## src/rtl/sine_amplitude_sequencer_if.sv

```systemverilog
// Control/status bundle between the user control logic (master) and the
// amplitude sequencer (slave) that feeds the sine generator.
interface sine_amplitude_sequencer_if #(
    parameter int HOLD_W = 16
);
    logic              start;
    logic              stop;
    logic [5:0]        Target_Scale;
    logic [HOLD_W-1:0] Hold_Steps;
    logic [5:0]        Scale;
    logic              Enable_SW_0;
    logic              busy;
    logic              done;

    modport master (
        output start, stop, Target_Scale, Hold_Steps,
        input  Scale, Enable_SW_0, busy, done
    );

    modport slave (
        input  start, stop, Target_Scale, Hold_Steps,
        output Scale, Enable_SW_0, busy, done
    );
endinterface

```

## src/rtl/sine_amplitude_sequencer.sv

```systemverilog
// Envelope controller for the sine generator: ramps Scale 0 -> target one LSB
// per tick, holds at the peak, then ramps back to 0 and pulses done.
module sine_amplitude_sequencer #(
    parameter int STEP_CYCLES = 50000,
    parameter int HOLD_W      = 16
) (
    input  logic                        sysclk,
    input  logic                        rst_n,
    sine_amplitude_sequencer_if.slave   bus
);

    localparam int CNT_W = (STEP_CYCLES > 2) ? $clog2(STEP_CYCLES) : 1;
    localparam logic [CNT_W-1:0] TICK_LAST = CNT_W'(STEP_CYCLES - 1);

    typedef enum logic [1:0] {
        IDLE,
        RAMP_UP,
        HOLD,
        RAMP_DOWN
    } state_t;

    state_t            state, state_next;
    logic [CNT_W-1:0]  tick_count, tick_count_next;
    logic [HOLD_W-1:0] hold_count, hold_count_next;
    logic [HOLD_W-1:0] hold_lat, hold_lat_next;
    logic [5:0]        target_lat, target_lat_next;
    logic [5:0]        scale, scale_next;
    logic              enable, enable_next;
    logic              busy_q, busy_next;
    logic              done_q, done_next;
    logic              tick;

    assign tick = (tick_count == TICK_LAST);

    // The tick counter is free-running for the whole envelope so that a stop
    // keeps the step cadence; it is parked at 0 in IDLE, which also clears it
    // on an accepted start.
    always_comb begin
        state_next      = state;
        tick_count_next = tick_count;
        hold_count_next = hold_count;
        hold_lat_next   = hold_lat;
        target_lat_next = target_lat;
        scale_next      = scale;
        done_next       = 1'b0;

        if (state == IDLE || tick) begin
            tick_count_next = '0;
        end else begin
            tick_count_next = tick_count + CNT_W'(1);
        end

        case (state)
            IDLE: begin
                if (bus.start && bus.Target_Scale != 6'd0) begin
                    state_next      = RAMP_UP;
                    target_lat_next = bus.Target_Scale;
                    hold_lat_next   = bus.Hold_Steps;
                end
            end
            RAMP_UP: begin
                if (tick) begin
                    scale_next = scale + 6'd1;
                end
                if (bus.stop) begin
                    state_next = RAMP_DOWN;
                end else if (tick && (scale + 6'd1) == target_lat) begin
                    state_next      = HOLD;
                    hold_count_next = hold_lat;
                end
            end
            HOLD: begin
                // A latched hold of 0 means stay at the peak until stop.
                if (bus.stop) begin
                    state_next = RAMP_DOWN;
                end else if (hold_lat != '0 && tick) begin
                    hold_count_next = hold_count - HOLD_W'(1);
                    if (hold_count == HOLD_W'(1)) begin
                        state_next = RAMP_DOWN;
                    end
                end
            end
            RAMP_DOWN: begin
                if (scale == 6'd0) begin
                    state_next = IDLE;
                    done_next  = 1'b1;
                end else if (tick) begin
                    scale_next = scale - 6'd1;
                    if (scale == 6'd1) begin
                        state_next = IDLE;
                        done_next  = 1'b1;
                    end
                end
            end
            default: begin
                state_next = IDLE;
                scale_next = 6'd0;
            end
        endcase

        busy_next   = (state_next != IDLE);
        enable_next = (state_next != IDLE);
    end

    always_ff @(posedge sysclk or negedge rst_n) begin
        if (!rst_n) begin
            state      <= IDLE;
            tick_count <= '0;
            hold_count <= '0;
            hold_lat   <= '0;
            target_lat <= 6'd0;
            scale      <= 6'd0;
            enable     <= 1'b0;
            busy_q     <= 1'b0;
            done_q     <= 1'b0;
        end else begin
            state      <= state_next;
            tick_count <= tick_count_next;
            hold_count <= hold_count_next;
            hold_lat   <= hold_lat_next;
            target_lat <= target_lat_next;
            scale      <= scale_next;
            enable     <= enable_next;
            busy_q     <= busy_next;
            done_q     <= done_next;
        end
    end

    assign bus.Scale       = scale;
    assign bus.Enable_SW_0 = enable;
    assign bus.busy        = busy_q;
    assign bus.done        = done_q;

endmodule

```

## src/flat_wrapper.sv

```systemverilog
// flat-port wrapper written by rule: the top's interface ports become plain ports
module sine_amplitude_sequencer_flat 
#(
    parameter int STEP_CYCLES = 50000,
    parameter int HOLD_W      = 16
)
  (sysclk, rst_n, bus_start, bus_stop, bus_Target_Scale, bus_Hold_Steps, bus_Scale, bus_Enable_SW_0, bus_busy, bus_done);
  sine_amplitude_sequencer_if #(.HOLD_W(HOLD_W)) bus_i ();
  input  logic sysclk;
  input  logic rst_n;
  input wire logic [$bits(bus_i.start)-1:0] bus_start;
  input wire logic [$bits(bus_i.stop)-1:0] bus_stop;
  input wire logic [$bits(bus_i.Target_Scale)-1:0] bus_Target_Scale;
  input wire logic [$bits(bus_i.Hold_Steps)-1:0] bus_Hold_Steps;
  output wire logic [$bits(bus_i.Scale)-1:0] bus_Scale;
  output wire logic [$bits(bus_i.Enable_SW_0)-1:0] bus_Enable_SW_0;
  output wire logic [$bits(bus_i.busy)-1:0] bus_busy;
  output wire logic [$bits(bus_i.done)-1:0] bus_done;
  assign bus_i.start = bus_start;
  assign bus_i.stop = bus_stop;
  assign bus_i.Target_Scale = bus_Target_Scale;
  assign bus_i.Hold_Steps = bus_Hold_Steps;
  assign bus_Scale = bus_i.Scale;
  assign bus_Enable_SW_0 = bus_i.Enable_SW_0;
  assign bus_busy = bus_i.busy;
  assign bus_done = bus_i.done;
  sine_amplitude_sequencer #(.STEP_CYCLES(STEP_CYCLES), .HOLD_W(HOLD_W)) u_core (.sysclk(sysclk), .rst_n(rst_n), .bus(bus_i));
endmodule
```

## config.mk

```make
export PLATFORM = asap7
export DESIGN_NAME = sine_amplitude_sequencer_flat
export DESIGN_NICKNAME = d
export VERILOG_FILES = /design/src/rtl/sine_amplitude_sequencer_if.sv /design/src/rtl/sine_amplitude_sequencer.sv /design/src/flat_wrapper.sv
export SDC_FILE = /design/constraint.sdc
export NUM_CORES = 1
export LEC_CHECK = 0
export BUFFER_PORTS_ARGS = -buffer_cell BUFx2_ASAP7_75t_R
export CORE_UTILIZATION = 30
export CORNER = BC
export CTS_BUF_LIST = BUFx16f_ASAP7_75t_R
export DETAILED_ROUTE_END_ITERATION = 6
export PLACE_DENSITY = 0.58
export RECOVER_POWER = 100
export SLEW_MARGIN = 20
export SYNTH_ARGS = -nofsm -noshare
export SYNTH_HDL_FRONTEND = slang
export SYNTH_SLANG_ARGS = --single-unit
```

## constraint.sdc

```tcl
# times in ps, capacitances in fF
create_clock -name sysclk -period 210 [get_ports sysclk]
set_input_delay 42 -clock sysclk [delete_from_list [all_inputs] [get_ports sysclk]]
set_output_delay 42 -clock sysclk [all_outputs]
set_load 5 [all_outputs]
```

==> out/results.txt, run 1 <==
Routability cong. -> 0.559
Fillers -> 942
Worst R2R Path Depth -> 9
Slew HR -> 73.5%
Worst Setup End Kind -> flip-flop
CP max stage cell -> DFFASRHQNx1
Tightest Pin Transition -> 84.9 ps
Die area -> 252 µm²
Worst-Skew Late Latency -> 38 ps
Final-stage net count -> 594
Finished Layout Cells -> 674
Number of global-route vias before repair -> 3,926
NetSw -> 700 µW
Total GRT Usage -> 5.92%
Most frequent cells in the layout -> 74 x BUFx3, 64 x DFFASRHQNx1, 64 x TIEHIx1, 42 x BUFx2, 40 x INVx1
Post-synthesis sequential area ratio -> 42.1%
Cell Pwr Density -> 26,900 nW/µm²
Final WS setup -> -19.9 ps
Clk network pwr share -> 29.9%
Fin. max-slew vios -> 0
Max IR drop VDD -> 0.00708 V
Core footprint -> 190 µm²
Comb power frac -> 41.0%
Clock sink total -> 64
Final Hold Vio Count -> 0
Multi-input gate area -> 29.9 µm²
Final Power -> 2040 µW
CP max FO -> 19
Worst-path clk slew -> 9 ps
PortBufs -> 34
CTS Root Cell -> BUFx16f
Min Tclk post-route -> 230 ps
Largest net degree at the start of global routing -> 26
Placed insts -> 644
Avg WL per Cell -> 1.74 µm
Yosys cell types -> 34
H-Tree Depth -> 3
Simple-Gate Fraction of Synth Area -> 23.5%
Crit path cell chain -> BUFx3 -> XOR2x2 -> OR3x1 -> AO21x1 -> AOI221x1 -> BUFx6f -> AOI21x1 -> BUFx6f -> OA21x2
Fin Hold WS -> 14.2 ps
M2 Usage GRT -> 13.3%
Largest area contributor in the netlist -> DFFASRHQNx1
Reg-to-reg critical path endpoint -> u_core.hold_count[12]$_DFFE_PN0P_
M4 GRT Util -> 1.63%
Cells after Synth -> 394
Vias -> 4,198
Hold WC Path Type -> in2async
FF-to-FF Start -> u_core.bus.Scale[2]$_DFFE_PN0P_
CP dominant cell by count -> BUFx6f
Violated checks -> setup timing
DP Worst Slack -> -23.2 ps
N_diodes -> 0
GRT Max-Usage Layer -> M2
Compound-Gate Fraction of Synth Area -> 21.0%
Syn Area/Cell -> 0.146 µm²
Reg area -> 24.3 µm²
CTS Buf Count -> 9
Initial Util -> 30.3%
Ys Warns -> 1
Xor/xnor share of the synthesized area -> 6.72%
# IOs -> 35
Total congestion overflow -> 0
Sw frac -> 34.4%
Die width -> 15.9 µm
Largest family of logic cells by synthesized area -> simple AND/OR/NAND/NOR gates
Crit Path Category -> reg2reg
Placed Instance Area -> 70.9 µm²
Pleak -> 0.0457 µW
RSZ-0062 raised after global routing -> true
Buf/Inv on CP -> 3
Final setup fails -> 24
Post-DR vias/cell -> 6.23
Synth top area share -> 42.1%
CTS max path bufs -> 2
Area contributors post-synth -> DFFASRHQNx1 42%, AO211x2 6.1%, AO21x1 5.0%, XNOR2x2 4.4%, OA21x2 4.4%
Antenna-violating nets left -> 0
Die height -> 15.9 µm
Status -> finished, violations left
DRT Pass-1 Iters -> 2
Syn-to-layout area delta -> 31.2%
Max Freq -> 4350 MHz
M3 GRT Util -> 12.2%
Finished Cell Area -> 75.7 µm²
Adder-cell share of the synthesized area -> 0%
Worst Setup Start Kind -> flip-flop
Cell area after synthesis -> 57.7 µm²
Period utilization -> 109%
CTS tree -> built
CP required -> 231 ps
Max incr delay on CP -> 45 ps
DRC viols -> 0
Internal -> 1340 µW
MaxCap Viol Count -> 0
Commonest non-fill, non-tap cell in the layout -> BUFx3
Wire length of the first global-routing pass -> 1900 µm
DP HPWL -> 891 µm
DRT iter0 DRCs -> 121
Critical path's top delay family -> buffers and inverters
Clock skew -> 4.44 ps
Worst EP arrival -> 251 ps
Share of cells above drive strength 1 -> 39.3%
Flops & latches, synth -> 64
Row cnt -> 51
Flop2flop setup slack -> -20 ps
DRT Wirelength -> 1170 µm
Sequential share of power -> 29.1%
==> state kept, by name (all words and copies together), names as in the netlist <==
register,flops
u_core.hold_lat,16
u_core.state,2
u_core.bus.Scale,6
u_core.hold_count,16
u_core.target_lat,6
u_core.tick_count,16
u_core.bus.done,1
u_core.bus.Enable_SW_0,1
==> synthesized netlist by cell type <==
cell          n
INVx1        41
AND4x1       16
AO31x2        2
OR5x1         5
OR3x1        16
OR2x2         6
BUFx6f        3
AND3x1       23
OAI22x1       1
OR3x2         1
AO22x1        3
AOI211x1      1
OR4x1         6
OAI21x1       7
AO221x1       1
BUFx3         4
AND5x1        5
NAND3x1       4
TIEHIx1       1
XNOR2x2      16
BUFx2        17
AND2x2        8
AO21x1       33
NAND2x1      24
XNOR2x1       2
OA21x2       25
AO211x2      15
AOI221x1      1
AOI21x1       5
XOR2x2        6
NOR2x1       29
AND2x4        1
OA211x2       2
DFFASRHQNx1  64
==> power by group through the flow <==
stage	Sequential (µW)	Combinational [µW]	Clock (µW)
4_1_cts	594	837	615
2_1_floorplan	605	612	0
3_3_place_gp	601	824	0
6_report	592	835	608
3_5_place_dp	601	828	0
5_1_grt	600	874	630
==> how the worst max path moves through the flow <==
stage                                         start                                end  slack, ps  cells after the start
floorplan            u_core.tick_count[1]$_DFF_PN0_    u_core.tick_count[15]$_DFF_PN0_        -27                      6
global placement     u_core.tick_count[1]$_DFF_PN0_  u_core.hold_count[15]$_DFFE_PN0P_        -21                      7
detailed placement   u_core.tick_count[1]$_DFF_PN0_   u_core.hold_count[5]$_DFFE_PN0P_        -23                      7
CTS                 u_core.bus.Scale[2]$_DFFE_PN0P_   u_core.hold_count[5]$_DFFE_PN0P_        -18                      9
global route        u_core.bus.Scale[2]$_DFFE_PN0P_   u_core.hold_count[6]$_DFFE_PN0P_        -26                      9
finish              u_core.bus.Scale[2]$_DFFE_PN0P_  u_core.hold_count[12]$_DFFE_PN0P_        -20                      9
==> routing by layer <==
metal | up-vias | routed length [µm]
M3 | 130 | 606
M4 | 32 | 61
M7 | - | 0
M1 | 1642 | -
M5 | 0 | 28
M2 | 2394 | 477
M6 | 0 | 0
==> metrics by stage <==
stage	util, %	TNS [ps]
final	39.8	-336
after global routing	39.8	-468
after CTS	39.4	-296
after detailed placement	37.2	-451
after global placement	37.2	-403
after floorplan	-	-329
==> layout make-up <==
type	instances	area share (%)
Clock inverter	6	0.482
Timing Repair Buffer	124	14.1
Inverter	41	2.39
Tap cell	102	3.93
Sequential cell	64	32.0
Clock buffer	9	3.81
Multi-Input combinational cell	264	39.5
Tie cell	64	3.70
==> repair_timing <==
action                                  4_1_cts  5_1_grt
gates resized for setup                       2        7
hold buffers                                  0        0
pin swaps                                     7       12
endpoints found under the setup margin       27       27
setup buffers                                 9        6
cloned                                        0        0
==> cells by family (layout without fill, tap and decap cells) <==
logic type	Yosys count	in the layout
DFF	64	64
other	1	64
buffers and inverters	65	180
and+or+nand+nor	144	144
xor gates and xnor gates	24	24
AOI/OAI and AO/OA	96	96
(Power assumes the default switching activity.)
==> run 2, diff against run 1 <==
- BUFFER_PORTS_ARGS: -buffer_cell BUFx2_ASAP7_75t_R -> not set
- DONT_BUFFER_PORTS: not set -> 1
- PLACE_DENSITY: 0.58 -> 0.57
==> run 2 against run 1 <==
- clock-buffer cell count unchanged
- clock power fell by 1%
- critical path type unchanged
- register-to-register slack improved by 5 ps
- the run still ends with setup timing unresolved
- combinational power rose by 6.0%
- clock skew decreased by 1.6 ps
- critical endpoint is now u_core.hold_count[14]$_DFFE_PN0P_
- via count shrank 2.6%
- sequential share of layout area rose by 0.86 points
==> out/results.txt, run 2 (synthesized netlist as in run 1, its figures left out) <==
Avg WL per Cell -> 1.88 µm
Max Freq -> 4450 MHz
Largest net degree at the start of global routing -> 65
Clk network pwr share -> 29.1%
PortBufs -> 0
Syn-to-layout area delta -> 27.8%
Total congestion overflow -> 0
Cell Pwr Density -> 27,900 nW/µm²
# IOs -> 35
Most frequent cells in the layout -> 89 x BUFx3, 64 x DFFASRHQNx1, 64 x TIEHIx1, 43 x INVx1, 33 x AO21x1
CTS max path bufs -> 2
Crit Path Category -> reg2reg
Comb power frac -> 43.0%
Final-stage net count -> 570
DP Worst Slack -> -15.3 ps
Sequential share of power -> 27.9%
Final WS setup -> -14.5 ps
DRT Pass-1 Iters -> 4
Period utilization -> 107%
NetSw -> 700 µW
M4 wire length -> 75 µm
Finished Cell Area -> 73.7 µm²
Internal -> 1360 µW
Pleak -> 0.0446 µW
Post-DR vias/cell -> 6.30
Wire length of the first global-routing pass -> 1940 µm
M3 wire length -> 620 µm
Share of cells above drive strength 1 -> 35.8%
DRT iter0 DRCs -> 65
Tightest Pin Transition -> 103 ps
Routability cong. -> 0.559
Max IR drop VDD -> 0.00668 V
Worst Setup Start Kind -> flip-flop
MaxCap Viol Count -> 0
Total GRT Usage -> 6.18%
Worst-Skew Late Latency -> 37 ps
Clock skew -> 2.84 ps
Worst Setup End Kind -> flip-flop
Fin. max-slew vios -> 0
Die area -> 252 µm²
Worst-path clk slew -> 8 ps
Min Tclk post-route -> 225 ps
Placed Instance Area -> 69.0 µm²
Die height -> 15.9 µm
N_diodes -> 0
CTS tree -> built
Hold WC Path Type -> in2async
Fin util -> 38.7%
Uppermost layer routed -> M5
DRT Wirelength -> 1220 µm
Largest regs -> u_core.hold_count x16, u_core.hold_lat x16, u_core.tick_count x16
RSZ-0062 raised after global routing -> true
Sw frac -> 34.0%
Vias -> 4,087
Die width -> 15.9 µm
Violated checks -> setup timing
DRC viols -> 0
CP max FO -> 7
Slew HR -> 67.9%
M2 wire length -> 484 µm
DP HPWL -> 886 µm
CP required -> 232 ps
Core footprint -> 190 µm²
Clock sink total -> 64
Number of global-route vias before repair -> 3,863
Row cnt -> 51
Worst EP arrival -> 246 ps
Status -> finished, violations left
H-Tree Depth -> 3
Commonest non-fill, non-tap cell in the layout -> BUFx3
Worst R2R Path Depth -> 7
Final Hold Vio Count -> 0
Final setup fails -> 25
Antenna-violating nets left -> 0
Initial Util -> 30.3%
CTS Root Cell -> BUFx16f
CTS Buf Count -> 9
run 2: cell count changes in the layout (fill, tap and decap cells not counted), sizes merged:
cell,previous run,this run
BUF,133,109
INV,47,46
run 2: worst paths after layout:
| kind | start | endpoint | slack (ps) |
|---|---|---|---|
| setup / recovery | u_core.bus.Scale[1]$_DFFE_PN0P_ | u_core.hold_count[14]$_DFFE_PN0P_ | -15 |
| hold / removal | rst_n | u_core.hold_lat[12]$_DFFE_PN0P_ | 3 |
| setup reg to reg | u_core.bus.Scale[1]$_DFFE_PN0P_ | u_core.hold_count[14]$_DFFE_PN0P_ | -15 |
| hold reg to reg | u_core.hold_count[0]$_DFFE_PN0P_ | u_core.hold_count[0]$_DFFE_PN0P_ | 54 |
| max in group asynchronous | rst_n | u_core.bus.done$_DFF_PN0_ | 74 |
| min in group sysclk | bus_Hold_Steps[14] | u_core.hold_lat[14]$_DFFE_PN0P_ | 6 |
run 2: final cells by class:
cell class / instances / area [µm²]
clock buffer: 9 / 2.89
fill: 899 / 117
tie: 64 / 2.80
inverter: 41 / 1.79
multi-input combinational: 264 / 29.6
timing repair buffer: 100 / 9.17
clock inverter: 5 / 0.262
sequential: 64 / 24.3
tap: 102 / 2.97
run 2: what timing repair did:
| action | in CTS | in global routing |
|---|---|---|
| gates cloned | 1 | 1 |
| setup buffers | 7 | 6 |
| endpoints found under the setup margin | 22 | 28 |
| hold buffers | 1 | 0 |
| resized for setup | 3 | 2 |
| endpoints found under the hold margin | 64 | 0 |
| pin swaps | 19 | 13 |
run 2: metal layers:
| metal | GRT usage, % | vias to the layer above |
|---|---|---|
| M4 | 1.63 | 31 |
| M2 | 13.8 | 2312 |
| M5 | 2.48 | 0 |
| M7 | 0 | - |
| M6 | 0 | 0 |
| M1 | - | 1592 |
| M3 | 12.4 | 152 |
run 2: worst max-delay path: stages, from the launching register on:
cell,delay [ps]
DFFASRHQNx1,43
OR3x1,28
XNOR2x1,17
OR5x1,30
AOI221x1,25
BUFx3,27
AO211x2,22
OA21x2,15
run 2: stage by stage:
stage	total power (µW)	setup TNS, ps	cells	hold WS [ps]
2_1_floorplan	1220	-329	457	25.1
4_1_cts	2060	-254	641	2.47
3_3_place_gp	1440	-180	618	26.5
5_1_grt	2120	-405	649	1.07
6_report	2060	-235	649	2.59
3_5_place_dp	1440	-202	618	26.4
run 2: power groups by stage:
stage | sequential, µW | clock, µW | combinational [µW]
6_report | 573 | 599 | 885
5_1_grt | 581 | 619 | 924
4_1_cts | 575 | 607 | 881
3_5_place_dp | 580 | 0 | 862
3_3_place_gp | 578 | 0 | 858
2_1_floorplan | 605 | 0 | 612
==> run 3, diff against run 2 <==
- ABC_CLOCK_PERIOD_IN_PS: not set -> 210
- MAX_ROUTING_LAYER: not set -> M5
==> run 3 against run 2 <==
- the run still ends with setup timing unresolved
- critical path depth unchanged
- worst setup slack better by 0.40 ps
- sequential power about the same
- global-route usage up 1.9 points
- die area unchanged
- register-to-register slack about the same
- non-clock buffer count down 4
- cell count down 0.62%
- sequential share of layout area up 0.13 points
- first-iteration DRC count up 17%
- maximum frequency up 0.18%
- highest routed layer unchanged
==> out/results.txt, run 3 (synthesized netlist as in run 1, its figures left out) <==
Slew HR -> 33.7%
DRT Pass-1 Iters -> 4
Syn-to-layout area delta -> 27.3%
Worst EP arrival -> 247 ps
Fin. max-slew vios -> 0
CP dominant cell by count -> OR5x1
M4 wire length -> 92 µm
Final setup fails -> 25
Worst-path clk slew -> 9 ps
Die area -> 252 µm²
Vias -> 4,132
Pleak -> 0.0439 µW
Total GRT Usage -> 8.07%
Max Freq -> 4460 MHz
M2 wire length -> 472 µm
Core footprint -> 190 µm²
Fin Hold WS -> 3.92 ps
Initial Util -> 30.3%
Number of global-route vias before repair -> 3,889
Final Hold Vio Count -> 0
DRT iter0 DRCs -> 76
CP max FO -> 2
Largest regs -> u_core.hold_count x16, u_core.hold_lat x16, u_core.tick_count x16
DRT Wirelength -> 1230 µm
MaxCap Viol Count -> 0
Crit path cell chain -> BUFx2 -> OR5x1 -> OR5x1 -> OR3x2 -> OR3x1 -> XNOR2x1 -> AND2x4
CP max stage cell -> DFFASRHQNx1
Routability cong. -> 0.587
Finished Cell Area -> 73.4 µm²
Clock sink total -> 64
Most frequent cells in the layout -> 80 x BUFx3, 64 x DFFASRHQNx1, 64 x TIEHIx1, 43 x INVx1, 33 x AO21x1
Hold WC Path Type -> in2reg
CP required -> 233 ps
Placed Instance Area -> 69.0 µm²
Tightest Pin Transition -> 212 ps
Buf/Inv on CP -> 1
Crit Path Category -> reg2reg
Worst Setup Start Kind -> flip-flop
Row cnt -> 51
Share of cells above drive strength 1 -> 35.5%
Wire length of the first global-routing pass -> 1940 µm
Period utilization -> 107%
Worst Setup End Kind -> flip-flop
Worst-Skew Late Latency -> 39 ps
DP HPWL -> 879 µm
Status -> finished, violations left
Die height -> 15.9 µm
Die width -> 15.9 µm
DRC viols -> 0
Total congestion overflow -> 0
Critical path's top delay family -> simple AND/OR/NAND/NOR gates
Final-stage net count -> 566
CTS Root Cell -> BUFx16f
Clock skew -> 4.87 ps
Avg WL per Cell -> 1.90 µm
Commonest non-fill, non-tap cell in the layout -> BUFx3
Cell Pwr Density -> 28,000 nW/µm²
# IOs -> 35
M3 wire length -> 622 µm
Min Tclk post-route -> 224 ps
N_diodes -> 0
Violated checks -> setup timing
RSZ-0062 raised after global routing -> true
CTS max path bufs -> 2
CTS Buf Count -> 9
Final Power -> 2050 µW
Final WS setup -> -14.1 ps
Antenna-violating nets left -> 0
Max incr delay on CP -> 41 ps
Post-DR vias/cell -> 6.41
H-Tree Depth -> 3
Max IR drop VDD -> 0.00704 V
CTS tree -> built
PortBufs -> 0
Largest net degree at the start of global routing -> 65
[run 3: layer usage]
layer | vias to the layer above | global-route usage [%] | share of wire [%]
M7 | - | - | 0
M5 | 0 | 2.32 | 3.3
M1 | 1584 | - | -
M6 | 0 | - | 0
M3 | 182 | 12.6 | 51
M4 | 37 | 1.95 | 7.5
M2 | 2329 | 13.5 | 38
[run 3: per-stage QoR]
stage	cells	util, %	setup TNS [ps]	worst slack (ps)
2_1_floorplan	457	-	-329	-27.3
3_3_place_gp	618	36.2	-185	-16.6
3_5_place_dp	618	36.2	-218	-15.2
4_1_cts	638	38.2	-208	-13.4
5_1_grt	645	38.6	-390	-19.2
6_report	645	38.6	-234	-14.1
[run 3: path summary, 6_finish.rpt]
kind | startpoint | end | slack (ps) | cells past startpoint
worst max-delay path | u_core.tick_count[1]$_DFF_PN0_ | u_core.tick_count[15]$_DFF_PN0_ | -14 | 7
worst min-delay path | bus_Hold_Steps[14] | u_core.hold_lat[14]$_DFFE_PN0P_ | 4 | 1
worst max register to register | u_core.tick_count[1]$_DFF_PN0_ | u_core.tick_count[15]$_DFF_PN0_ | -14 | 7
worst min register to register | u_core.tick_count[10]$_DFF_PN0_ | u_core.tick_count[10]$_DFF_PN0_ | 53 | 2
max in group asynchronous | rst_n | u_core.tick_count[2]$_DFF_PN0_ | 120 | 1
min in group asynchronous | rst_n | u_core.hold_lat[11]$_DFFE_PN0P_ | 48 | 1
[run 3: final cells by class]
type	count	area (µm²)
tie cells	64	2.80
repair buffers	96	8.60
inverters	41	1.79
well taps	102	2.97
flip-flops and latches	64	24.3
multi-input cells	264	29.9
clock inverters	5	0.262
clock buffers	9	2.89
fillers	917	117
[run 3: where the power goes]
| group | internal (µW) | total, µW | switching, µW | leakage [µW] |
|---|---|---|---|---|
| clock | 393 | 602 | 209 | 0.00307 |
| sequential | 502 | 573 | 71.4 | 0.00689 |
| combinational | 456 | 878 | 423 | 0.0340 |
| total | 1350 | 2050 | 703 | 0.0439 |
[run 3: what timing repair did]
item                                    4_1_cts  5_1_grt
hold buffers                                  1        0
pin swaps                                    16       15
resized for setup                             3        6
setup buffers                                 5        8
hold endpoints to repair                     64        0
cloned                                        0        1
endpoints found under the setup margin       24       27
